[config.mk]
export PLATFORM = ihp-sg13g2
export DESIGN_NAME = mem_port_arbiter
export DESIGN_NICKNAME = d
export VERILOG_FILES = /design/src/rtl/mem_port_arbiter.sv
export SDC_FILE = /design/constraint.sdc
export NUM_CORES = 1
export LEC_CHECK = 0
export BUFFER_PORTS_ARGS = -buffer_cell sg13g2_buf_2
export CORE_MARGIN = 18
export CORE_UTILIZATION = 55
export CTS_CLUSTER_SIZE = 6
export DETAILED_ROUTE_END_ITERATION = 12
export PLACE_DENSITY = 0.95
export SETUP_SLACK_MARGIN = 0.02
export SYNTH_ARGS = -nofsm -noshare
export SYNTH_HDL_FRONTEND = slang
export SYNTH_SLANG_ARGS = --single-unit
[constraint.sdc]
create_clock -name clk -period 2.07 [get_ports clk]
set_clock_uncertainty 0.2 [all_clocks]
set_input_delay 0.414 -clock clk [delete_from_list [all_inputs] [get_ports clk]]
set_output_delay 0.414 -clock clk [all_outputs]
set_load 0.1 [all_outputs]
[src/rtl/mem_port_arbiter.sv]
// Arbitrates one single-ported memory between fetch (read-only) and the memory stage.
// Data side has priority; store lanes are steered out, load lanes aligned and extended back.
module mem_port_arbiter #(
  parameter int ADDR_W = 32
) (
  input  logic            clk,
  input  logic            reset,
  input  logic            i_req,
  input  logic [0:ADDR_W-1] i_addr,
  output logic [0:31]     i_data,
  output logic            i_valid,
  output logic            i_stall,
  input  logic            d_req,
  input  logic            d_we,
  input  logic [0:ADDR_W-1] d_addr,
  input  logic [0:31]     d_wdata,
  input  logic [0:1]      d_size,
  input  logic            d_sign,
  output logic [0:31]     d_rdata,
  output logic            d_valid,
  output logic            d_misalign,
  output logic            d_stall,
  output logic            m_req,
  output logic            m_we,
  output logic [0:ADDR_W-1] m_addr,
  output logic [0:31]     m_wdata,
  output logic [0:3]      m_be,
  input  logic [0:31]     m_rdata,
  input  logic            m_ready
);

  typedef enum logic [1:0] {IDLE, BUSY_I, BUSY_D, RESP} state_t;

  state_t      state, state_nxt;
  logic        side_d;
  logic        we_q;
  logic        mis_q;
  logic [0:1]  size_q;
  logic        sign_q;
  logic [0:1]  off_q;
  logic [0:1]  off;
  logic        misalign;
  logic [0:31] st_wdata;
  logic [0:3]  st_be;

  // Byte offset within the word; bit ADDR_W-1 is the address LSB.
  assign off      = d_addr[ADDR_W-2:ADDR_W-1];
  assign misalign = ((d_size == 2'b01) && off[1]) || (d_size[0] && (off != 2'b00));

  function automatic logic [0:31] load_align(input logic [0:31] r, input logic [0:1] sz,
                                             input logic sg, input logic [0:1] k);
    logic [0:7]  b;
    logic [0:15] h;
    b = r[8*int'(k) +: 8];
    h = k[0] ? r[16:31] : r[0:15];
    case (sz)
      2'b00:   load_align = {{24{sg & b[0]}}, b};
      2'b01:   load_align = {{16{sg & h[0]}}, h};
      default: load_align = r;
    endcase
  endfunction

  always_comb begin
    st_be    = 4'b0000;
    st_wdata = d_wdata;
    if (!d_we) begin
      st_be    = 4'b1111;
      st_wdata = '0;
    end else begin
      case (d_size)
        2'b00: begin
          st_wdata = {4{d_wdata[24:31]}};
          st_be[off] = 1'b1;
        end
        2'b01: begin
          st_wdata = {2{d_wdata[16:31]}};
          st_be    = off[0] ? 4'b0011 : 4'b1100;
        end
        default: st_be = 4'b1111;
      endcase
    end
  end

  always_ff @(posedge clk or negedge reset) begin
    if (!reset) state <= IDLE;
    else        state <= state_nxt;
  end

  always_comb begin
    state_nxt = state;
    case (state)
      IDLE: begin
        if (d_req)      state_nxt = misalign ? RESP : BUSY_D;
        else if (i_req) state_nxt = BUSY_I;
      end
      BUSY_I, BUSY_D: if (m_ready) state_nxt = RESP;
      default:        state_nxt = IDLE;
    endcase
  end

  // Transaction fields are latched at grant and held through BUSY.
  always_ff @(posedge clk or negedge reset) begin
    if (!reset) begin
      side_d  <= 1'b0;
      we_q    <= 1'b0;
      mis_q   <= 1'b0;
      size_q  <= 2'b00;
      sign_q  <= 1'b0;
      off_q   <= 2'b00;
      m_addr  <= '0;
      m_wdata <= '0;
      m_be    <= 4'b0000;
      i_data  <= '0;
      d_rdata <= '0;
    end else begin
      case (state)
        IDLE: begin
          if (d_req) begin
            side_d  <= 1'b1;
            we_q    <= d_we & ~misalign;
            mis_q   <= misalign;
            size_q  <= d_size;
            sign_q  <= d_sign;
            off_q   <= off;
            m_addr  <= {d_addr[0:ADDR_W-3], 2'b00};
            m_wdata <= st_wdata;
            m_be    <= st_be;
            if (misalign) d_rdata <= '0;
          end else if (i_req) begin
            side_d  <= 1'b0;
            we_q    <= 1'b0;
            mis_q   <= 1'b0;
            m_addr  <= {i_addr[0:ADDR_W-3], 2'b00};
            m_wdata <= '0;
            m_be    <= 4'b1111;
          end
        end
        BUSY_I: if (m_ready) i_data  <= m_rdata;
        BUSY_D: if (m_ready) d_rdata <= load_align(m_rdata, size_q, sign_q, off_q);
        default: ;
      endcase
    end
  end

  assign m_req      = (state == BUSY_I) || (state == BUSY_D);
  assign m_we       = we_q && (state == BUSY_D);
  assign i_valid    = (state == RESP) && !side_d;
  assign d_valid    = (state == RESP) && side_d;
  assign d_misalign = d_valid && mis_q;
  assign i_stall    = i_req && !i_valid;
  assign d_stall    = d_req && !d_valid;

endmodule

==> results of run 1 <==
layer usage:
metal	vias to the layer above	track usage
Metal1	3168	-
Metal2	2948	0.306
Metal3	248	0.195
Metal4	2	0.00552
Metal5	-	0
flip-flops by register name (all words and copies together), names as in the netlist:
name	cells
mis_q	1
sign_q	1
size_q	2
i_data	32
we_q	1
state	2
m_addr	30
d_rdata	32
m_be	4
m_wdata	32
off_q	2
side_d	1
path summary, 6_finish.rpt:
kind | endpoint | slack (ps) | from
min in group asynchronous | m_addr[23] | 100 | reset
hold reg to reg | m_addr[16] | 80 | m_addr[16]
max in group asynchronous | d_rdata[19] | 950 | reset
hold / removal | m_wdata[26] | 50 | d_wdata[26]
setup reg to reg | d_rdata[6] | 420 | state[1]
setup / recovery | m_we | 260 | state[1]
worst register-to-register path, stage delays in order, from the launching register on:
cell	delay [ps]
dfrbpq_1	230
buf_1	140
nand3b_1	130
buf_1	150
buf_1	170
buf_1	160
buf_1	170
nand3_1	80
nand3_1	90
cells by family after synthesis:
kind of cell / count (synthesis)
AO/OA/AOI/OAI: 149
XOR/XNOR: 1
buffers and inverters: 104
flip-flops: 140
multiplexers: 74
other: 1
AND/OR/NAND/NOR: 206
power groups by stage:
stage / Sequential [W] / Combinational (W) / Clock, W
floorplan: 0.00947 / 0.00186 / 0
global placement: 0.00579 / 0.00686 / 0
detailed placement: 0.00583 / 0.00698 / 0
CTS: 0.00584 / 0.00703 / 0.00330
global route: 0.00593 / 0.00730 / 0.00344
finish: 0.00584 / 0.00703 / 0.00329
cells in the mapped netlist, types with 2 or more instances:
cell type / count
dfrbpq_1: 140
mux2_1: 72
o21ai_1: 71
nand3_1: 62
nand2_1: 56
and2_1: 47
inv_1: 44
a22oi_1: 41
a21oi_1: 33
buf_2: 24
buf_1: 15
buf_8: 13
and3_1: 10
buf_4: 8
nand2b_1: 5
nor2_1: 5
nor2b_1: 5
a21o_1: 3
nand3b_1: 3
nor2_2: 3
or3_1: 3
mux4_1: 2
or2_1: 2
per-stage QoR:
step                      cell area, um2  hold slack, ps  worst slack, ps
after floorplan                    12500            75.5              151
after global placement             15000            70.4              399
after detailed placement           15000            77.3              326
after CTS                          16600            31.7              240
after global routing               16600            30.6              195
final                              16600            47.9              264
layout make-up:
type,count,share of cell area
Sequential cell,140,0.414
Inverter,44,0.0144
Multi-Input combinational cell,430,0.282
Clock inverter,12,0.00394
Timing Repair Buffer,368,0.194
Tie cell,2,0.000875
Clock buffer,49,0.0907
==> summary.md, run 1 <==
| Metric | Value |
|---|---|
| Crit path DAT | `1190 ps` |
| Worst-Margin Slew | `441 ps` |
| CTS Root Buffer Type | `buf_8` |
| CP Class | `reg -> out` |
| Warning count from the yosys run | `1` |
| Internal power | `0.00926 W` |
| TritonRoute pass-1 iters | `5` |
| Area contributors post-synth | `dfrbpq_1, mux2_1, o21ai_1` |
| Area of the die | `35,000 um2` |
| Placed cells | `~980` |
| Area of the multi-input gates | `4680 um2` |
| Share of cells above drive strength 1 | `0.323` |
| Failing checks | `fanout limit` |
| Seq/Total Area, Yosys | `0.547` |
| VDD IR max | `18.0 mV` |
| WL Metal4 | `1.56 mm` |
| CTS tree | `built` |
| FF+latch area | `6860 um2` |
| Distinct cells, synth | `31` |
| Most common cell after layout, fill and taps aside | `buf_2` |
| Row count | `39` |
| Post-Route WL | `33.3 mm` |
| Via density | `around 6.1` |
| Vias in the first global route | `around 6,400` |
| Static leakage | `508 nW` |
| Multiplexer area fraction after synthesis | `0.110` |
| Nets | `approximately 1,200` |
| Critical path's slowest cell | `dfrbpq_1` |
| Num CTS Buffers | `49` |
| Switching power share of the total | `0.427` |
| Delay-heaviest family, CP | `buffers and inverters` |
| Initial antenna violation count | `0` |
| Share of the synthesized area in the top cell type | `0.547` |
| Gr ovfl total | `0` |
| CTS max path bufs | `3` |
| Avg WL per Cell | `31.9 um` |
| Power Density | `974 nW/um2` |
| Most frequent cells in the layout | `buf_2, dfrbpq_1, buf_1` |
| Critical-path cell list | `buf_1, nor2b_1, and2_1, buf_2` |
| Antenna cells | `0` |
| Max-slew violations | `0` |
| Final setup violation count | `0` |
| Metal2 WL | `16.9 mm` |
| Post-route insts no fill | `1,045` |
| # clock sinks | `140` |
| Final min period | `around 1800 ps` |
| Tapcells | `0` |
| Gr usage total | `0.124` |
| Final hold violation count | `0` |
| Buffers on Ports | `271` |
| Filler cell count | `857` |
| GP Congestion | `around 0.6` |
| Initial Util | `0.566` |
| DRT iter0 DRCs | `between 400 and 500` |
| Clock transition at the registers of the reported paths | `30 ps` |
| Gate power share | `0.435` |
| Area Growth Syn to Fin | `32.3%` |
| Worst r2r path cells | `8` |
| Final period utilization | `0.873` |
| RSZ-0062 raised after global routing | `no` |
| Post-CTS Repair Setup Buffers | `0` |
| Worst path depth | `4` |
| Avg Cell Area, Syn | `18.6 um2` |
| CTS Hold Bufs | `0` |
| Max-fanout violation count | `1` |
| Die extent in x | `between 150 and 200 um` |
| Num ports | `276` |
| Largest net degree at the start of global routing | `17` |
| Clock Power Share | `0.204` |
| Worst EP required | `1460 ps` |
| Vias | `6,366` |
| Buffers & Inverters on Critical Path | `2` |
| Cell taking the most area after synthesis | `dfrbpq_1` |
| Combinational family with the most area after synthesis | `simple AND/OR/NAND/NOR gates` |
| DP Wirelength | `26.1 mm` |
| Status | `finished with violations` |
| Routed length on Metal3 | `14.9 mm` |
| Util after Layout | `0.749` |
| First-pass GRT wire length | `48.2 mm` |
| CP max stage delay | `230 ps` |
| Drc violations | `0` |
| Final setup TNS | `0 ps` |
| XOR/XNOR share of the synthesized area | `0.00116` |
| Max Cap Viol | `0` |
| CP Launch Type | `flop` |
| CP Max Fanout | `5` |
| Netlist Area Pre-Place | `12,500 um2` |
| Compound-Gate Fraction of Synth Area | `0.115` |
| ANT nets after route | `0` |
| CTS HTree Levels | `5` |
| Seq cells post-synth | `140` |
| Power consumption | `approximately 0.016 W` |
| Worst-Skew Late Latency | `360 ps` |
| Worst Setup End Kind | `output pin` |
| Post-CTS Resized | `0` |
| Reg power frac | `0.361` |
| Max frequency | `554 MHz` |
| Die H | `between 150 and 200 um` |
| Gate Count Post-Synth | `a little under 700` |
| Relative slew margins | `0.824` |
| Max Used Layer | `Metal5` |
| Core area | `22,100 um2` |
| WHS Path Cells | `3` |
| Top FF cell, synth | `dfrbpq_1` |
| Simple-gate portion of the synthesized area | `0.147` |
| NetSw | `between 0.006 and 0.007 W` |
| Hold/Removal Path Class | `in -> reg` |
Power figures use the tool's default switching activity.
==> run 2: changes to the inputs <==
==> constraint.sdc (replaced) <==
create_clock -name clk -period 2.3 [get_ports clk]
set_clock_uncertainty 0.2 [all_clocks]
set_input_delay 0.46 -clock clk [delete_from_list [all_inputs] [get_ports clk]]
set_output_delay 0.46 -clock clk [all_outputs]
set_load 0.1 [all_outputs]
==> run 2 against run 1 <==
Against the previous run:
- the flow still finishes with violations (fanout limit)
- sequential power shrank 10%
- clock-buffer cell count is the same
- routed wire length shrank 0.80%
- total power shrank 10%
- sequential cell count is the same
- hold slack gained 35 ps
- non-clock buffer count shrank 2
- cell area shrank 0.34%
- utilization shrank 0.25 points
==> summary.md, run 2 (synthesis results as in run 1) <==
| Metric | Value |
|---|---|
| Worst EP required | `approximately 1600 ps` |
| Hold/Removal Path Class | `reg -> reg` |
| Largest net degree at the start of global routing | `17` |
| Clock transition at the registers of the reported paths | `30 ps` |
| Post-Route WL | `around 33 mm` |
| Via density | `6.03` |
| Tapcells | `0` |
| Worst hold slack | `82.7 ps` |
| Clock Power Share | `0.204` |
| Largest registers | `d_rdata x32, i_data x32, m_wdata x32` |
| Buffers on Ports | `271` |
| Max-slew violations | `0` |
| Final hold violation count | `0` |
| Reg power frac | `0.362` |
| NetSw | `0.00618 W` |
| CP Max Fanout | `6` |
| GP Congestion | `0.614` |
| Crit path DAT | `between 1000 and 1500 ps` |
| Vias | `around 6,300` |
| Initial Util | `0.566` |
| Gate power share | `0.434` |
| # clock sinks | `140` |
| Internal power | `0.00830 W` |
| Num CTS Buffers | `49` |
| Max frequency | `539 MHz` |
| Max Cap Viol | `0` |
| Final period utilization | `0.806` |
| Initial antenna violation count | `0` |
| Final min period | `1850 ps` |
| FF+latch area | `6860 um2` |
| Gr ovfl total | `0` |
| Status | `finished with violations` |
| Relative slew margins | `0.821` |
| Area Growth Syn to Fin | `31.9%` |
| Area of the multi-input gates | `4680 um2` |
| DRT iter0 DRCs | `395` |
| Static leakage | `508 nW` |
| Die H | `187 um` |
| TritonRoute pass-1 iters | `5` |
| CTS Hold Bufs | `0` |
| Failing checks | `fanout limit` |
| Final setup TNS | `0 ps` |
| CP Class | `reg -> out` |
| Worst-Skew Late Latency | `370 ps` |
| Post-CTS Resized | `0` |
| Power consumption | `0.0145 W` |
| CP Launch Type | `flop` |
| CTS Root Buffer Type | `buf_8` |
| Die extent in x | `187 um` |
| Antenna cells | `0` |
| Most common cell after layout, fill and taps aside | `buf_2` |
| Gr usage total | `0.123` |
| Final setup violation count | `0` |
| Worst-Margin Slew | `448 ps` |
| Avg WL per Cell | `31.7 um` |
| Most frequent cells in the layout | `buf_2, dfrbpq_1, buf_1` |
| Dpl ws | `419 ps` |
| Nets | `1,170` |
| Max-fanout violation count | `1` |
| CTS max path bufs | `3` |
| Filler cell count | `879` |
| CTS HTree Levels | `5` |
| Core area | `22,100 um2` |
| Row count | `39` |
| Area of the die | `35,000 um2` |
| ANT nets after route | `0` |
| Drc violations | `0` |
| Final WS setup | `~450 ps` |
| Share of cells above drive strength 1 | `0.317` |
| Vias in the first global route | `about 6,500` |
| Post-CTS Repair Setup Buffers | `0` |
| VDD IR max | `10.9 mV` |
| Worst Setup End Kind | `output pin` |
| Power Density | `about 900 nW/um2` |
| Num ports | `276` |
| CTS tree | `built` |
| RSZ-0062 raised after global routing | `no` |
| Switching power share of the total | `0.427` |
| First-pass GRT wire length | `48.4 mm` |
| DP Wirelength | `26.0 mm` |
## run 2: cell count changes in the layout (fill, tap and decap cells not counted), sizes merged
cell	before	now
buf	417	415
## run 2: final cells by class
type	count	share of cell area
inverter	44	0.0145
clock buffer	49	0.0910
clock inverter	12	0.00395
tie	2	0.000878
timing repair buffer	366	0.192
multi-input combinational	430	0.283
sequential	140	0.415
## run 2: metrics by stage
step,util,area [um2],cells
after global routing,0.746,16500,1043
final,0.746,16500,1043
after detailed placement,0.675,15000,982
after CTS,0.746,16500,1043
after global placement,0.675,15000,982
after floorplan,-,12500,676
## run 2: layer usage
metal | track usage | up-vias | wire (um)
Metal2 | 0.295 | 2857 | 16100
Metal3 | 0.198 | 262 | 15100
Metal4 | 0.0101 | 4 | 1780
Metal1 | - | 3169 | -
Metal5 | 0.000817 | - | 57
## run 2: power by group through the flow
stage | registers, W | clock network (W) | logic, W
after floorplan | 0.00852 | 0 | 0.00167
after global placement | 0.00522 | 0 | 0.00614
after detailed placement | 0.00525 | 0 | 0.00625
after CTS | 0.00525 | 0.00297 | 0.00629
after global routing | 0.00534 | 0.00310 | 0.00654
final | 0.00525 | 0.00296 | 0.00628
## run 2: worst max-delay path: stages, from the launching register on
cell	delay, ps
dfrbpq_1	220
buf_1	140
and3_1	160
and2_1	100
buf_2	210
## run 2: worst paths after layout
| check | from | end | slack (ps) | cells past startpoint |
|---|---|---|---|---|
| setup / recovery | state[1] | d_misalign | 450 | 4 |
| hold / removal | m_addr[17] | m_addr[17] | 80 | 2 |
| setup reg to reg | state[1] | d_rdata[7] | 600 | 7 |
| hold reg to reg | m_addr[17] | m_addr[17] | 80 | 2 |
| max in group asynchronous | reset | m_wdata[3] | 1080 | 4 |
| min in group asynchronous | reset | i_data[10] | 270 | 2 |
==> run 3: changes to the inputs <==
--- a/config.mk
+++ b/config.mk
@@ -7,10 +7,10 @@
 export LEC_CHECK = 0
 export BUFFER_PORTS_ARGS = -buffer_cell sg13g2_buf_2
 export CORE_MARGIN = 18
-export CORE_UTILIZATION = 55
+export CORE_UTILIZATION = 46
 export CTS_CLUSTER_SIZE = 6
 export DETAILED_ROUTE_END_ITERATION = 12
-export PLACE_DENSITY = 0.95
+export PLACE_DENSITY = 0.88
 export SETUP_SLACK_MARGIN = 0.02
 export SYNTH_ARGS = -nofsm -noshare
 export SYNTH_HDL_FRONTEND = slang
==> constraint.sdc (replaced) <==
create_clock -name clk -period 1.5 [get_ports clk]
set_clock_uncertainty 0.2 [all_clocks]
set_input_delay 0.3 -clock clk [delete_from_list [all_inputs] [get_ports clk]]
set_output_delay 0.3 -clock clk [all_outputs]
set_load 0.1 [all_outputs]
==> run 3 against run 2 <==
Against the previous run:
- the run still ends with fanout limit unresolved
- setup slack worse by 430 ps
- sequential power rose by 54%
- sequential cell count did not move
- total power rose by 59%
- critical path type unchanged
==> summary.md, run 3 (synthesis results as in run 1) <==
| Metric | Value |
|---|---|
| # clock sinks | `140` |
| Delay-heaviest family, CP | `simple AND/OR/NAND/NOR gates` |
| Worst EP required | `1000 ps` |
| Worst hold slack | `0.385 ps` |
| Initial Util | `0.468` |
| CP Class | `reg -> out` |
| CTS max path bufs | `3` |
| Failing checks | `fanout limit` |
| Max frequency | `674 MHz` |
| GP Congestion | `just over 0.6` |
| CP Launch Type | `flop` |
| Final hold violation count | `0` |
| Vias in the first global route | `roughly 7,000` |
| Vias | `between 7,000 and 8,000` |
| Die extent in x | `between 200 and 250 um` |
| Worst Setup End Kind | `output pin` |
| Share of cells above drive strength 1 | `0.320` |
| CTS HTree Levels | `5` |
| VDD IR max | `17.9 mV` |
| Buffers & Inverters on Critical Path | `1` |
| Final min period | `approximately 1500 ps` |
| Max-fanout violation count | `1` |
| Post-Route WL | `around 38 mm` |
| CTS Root Buffer Type | `buf_8` |
| Tapcells | `0` |
| Max-slew violations | `0` |
| Critical-path cell list | `nor2b_1, and2_2, buf_8` |
| Initial antenna violation count | `0` |
| Gr ovfl total | `0` |
| First-pass GRT wire length | `54.7 mm` |
| Clock transition at the registers of the reported paths | `30 ps` |
| Critical path's slowest cell | `dfrbpq_2` |
| Most frequent cells in the layout | `buf_2, dfrbpq_1, buf_1, dlygate4sd3_1, mux2_1` |
| RSZ-0062 raised after global routing | `yes` |
| Hold/Removal Path Class | `in -> reg` |
| Num ports | `around 280` |
| Max Cap Viol | `0` |
| Worst reg-to-reg setup slack | `80 ps` |
| DRT iter0 DRCs | `418` |
| Final period utilization | `0.989` |
| Final setup violation count | `0` |
| CP Max Fanout | `4` |
| Die H | `201 um` |
| Buffers on Ports | `271` |
| Drc violations | `0` |
| Area of the die | `40,400 um2` |
| Avg WL per Cell | `approximately 33 um` |
| CTS tree | `built` |
| Num CTS Buffers | `49` |
| Core area | `26,800 um2` |
| DP Wirelength | `26.3 mm` |
| Nets | `around 1,300` |
| Post-route insts no fill | `1,167` |
| Status | `finished with violations` |
| ANT nets after route | `0` |
| Placed cells | `1,000` |
| Row count | `43` |
| Relative slew margins | `0.895` |
| Crit path DAT | `~980 ps` |
| Final setup TNS | `0 ps` |
| Power Density | `1230 nW/um2` |
| Power consumption | `0.0230 W` |
| Area Growth Syn to Fin | `49.5%` |
| Via density | `6.03` |
| Antenna cells | `0` |
| Most common cell after layout, fill and taps aside | `buf_2` |
| Gr usage total | `0.122` |
| Largest net degree at the start of global routing | `17` |
| CP max stage delay | `between 200 and 250 ps` |
| Static leakage | `~700 nW` |
| TritonRoute pass-1 iters | `5` |
| Largest registers | `d_rdata x32, i_data x32, m_wdata x32` |
| Worst-Margin Slew | `263 ps` |
| Worst-Skew Late Latency | `370 ps` |
-- run 3: power breakdown --
group | switching, W | internal (W)
sequential | 0.000666 | 0.00741
combinational | 0.00767 | 0.00270
clock | 0.00139 | 0.00318
total | 0.00973 | 0.0133
-- run 3: worst paths after layout --
| path | startpoint | endpoint | cells after the start |
|---|---|---|---|
| max | state[1] | m_we | 3 |
| min | d_addr[3] | m_addr[3] | 4 |
| max reg2reg | state[1] | m_be[2] | 9 |
| min reg2reg | m_addr[22] | m_addr[22] | 2 |
| max in group asynchronous | reset | d_rdata[15] | 5 |
| min in group asynchronous | reset | sign_q | 2 |
-- run 3: worst min-delay path: stages --
cell and delay, ps:
buf_2 60, and2_1 70, a21oi_1 50, o21ai_1 50
-- run 3: area by class of cell --
cell class                 count  area (um2)
inverter                      44         240
clock inverter                12        65.3
sequential                   140        6860
fill                        1108        8030
clock buffer                  49        1500
tie                            2        14.5
multi-input combinational    430        4690
timing repair buffer         490        5360
-- run 3: repair_timing --
item,CTS,global route
endpoints found under the setup margin,7,42
pin swaps,2,13
resized for setup,14,13
hold buffers,88,1
cloned,0,0
setup buffers,8,9
hold endpoints to repair,97,1
-- run 3: metal layers --
layer	vias up	GRT usage	routed length, um
Metal1	3422	-	-
Metal2	3288	0.303	19500
Metal5	-	0	44
Metal4	9	0.0156	2280
Metal3	315	0.184	16400
-- run 3: per-stage QoR --
stage	setup slack [ps]	utilization	cell area, um2
floorplan	84.7	-	12500
global placement	33.8	0.575	15400
detailed placement	-7.35	0.576	15400
CTS	5.56	0.694	18600
global route	-51.4	0.700	18700
finish	16.4	0.700	18700
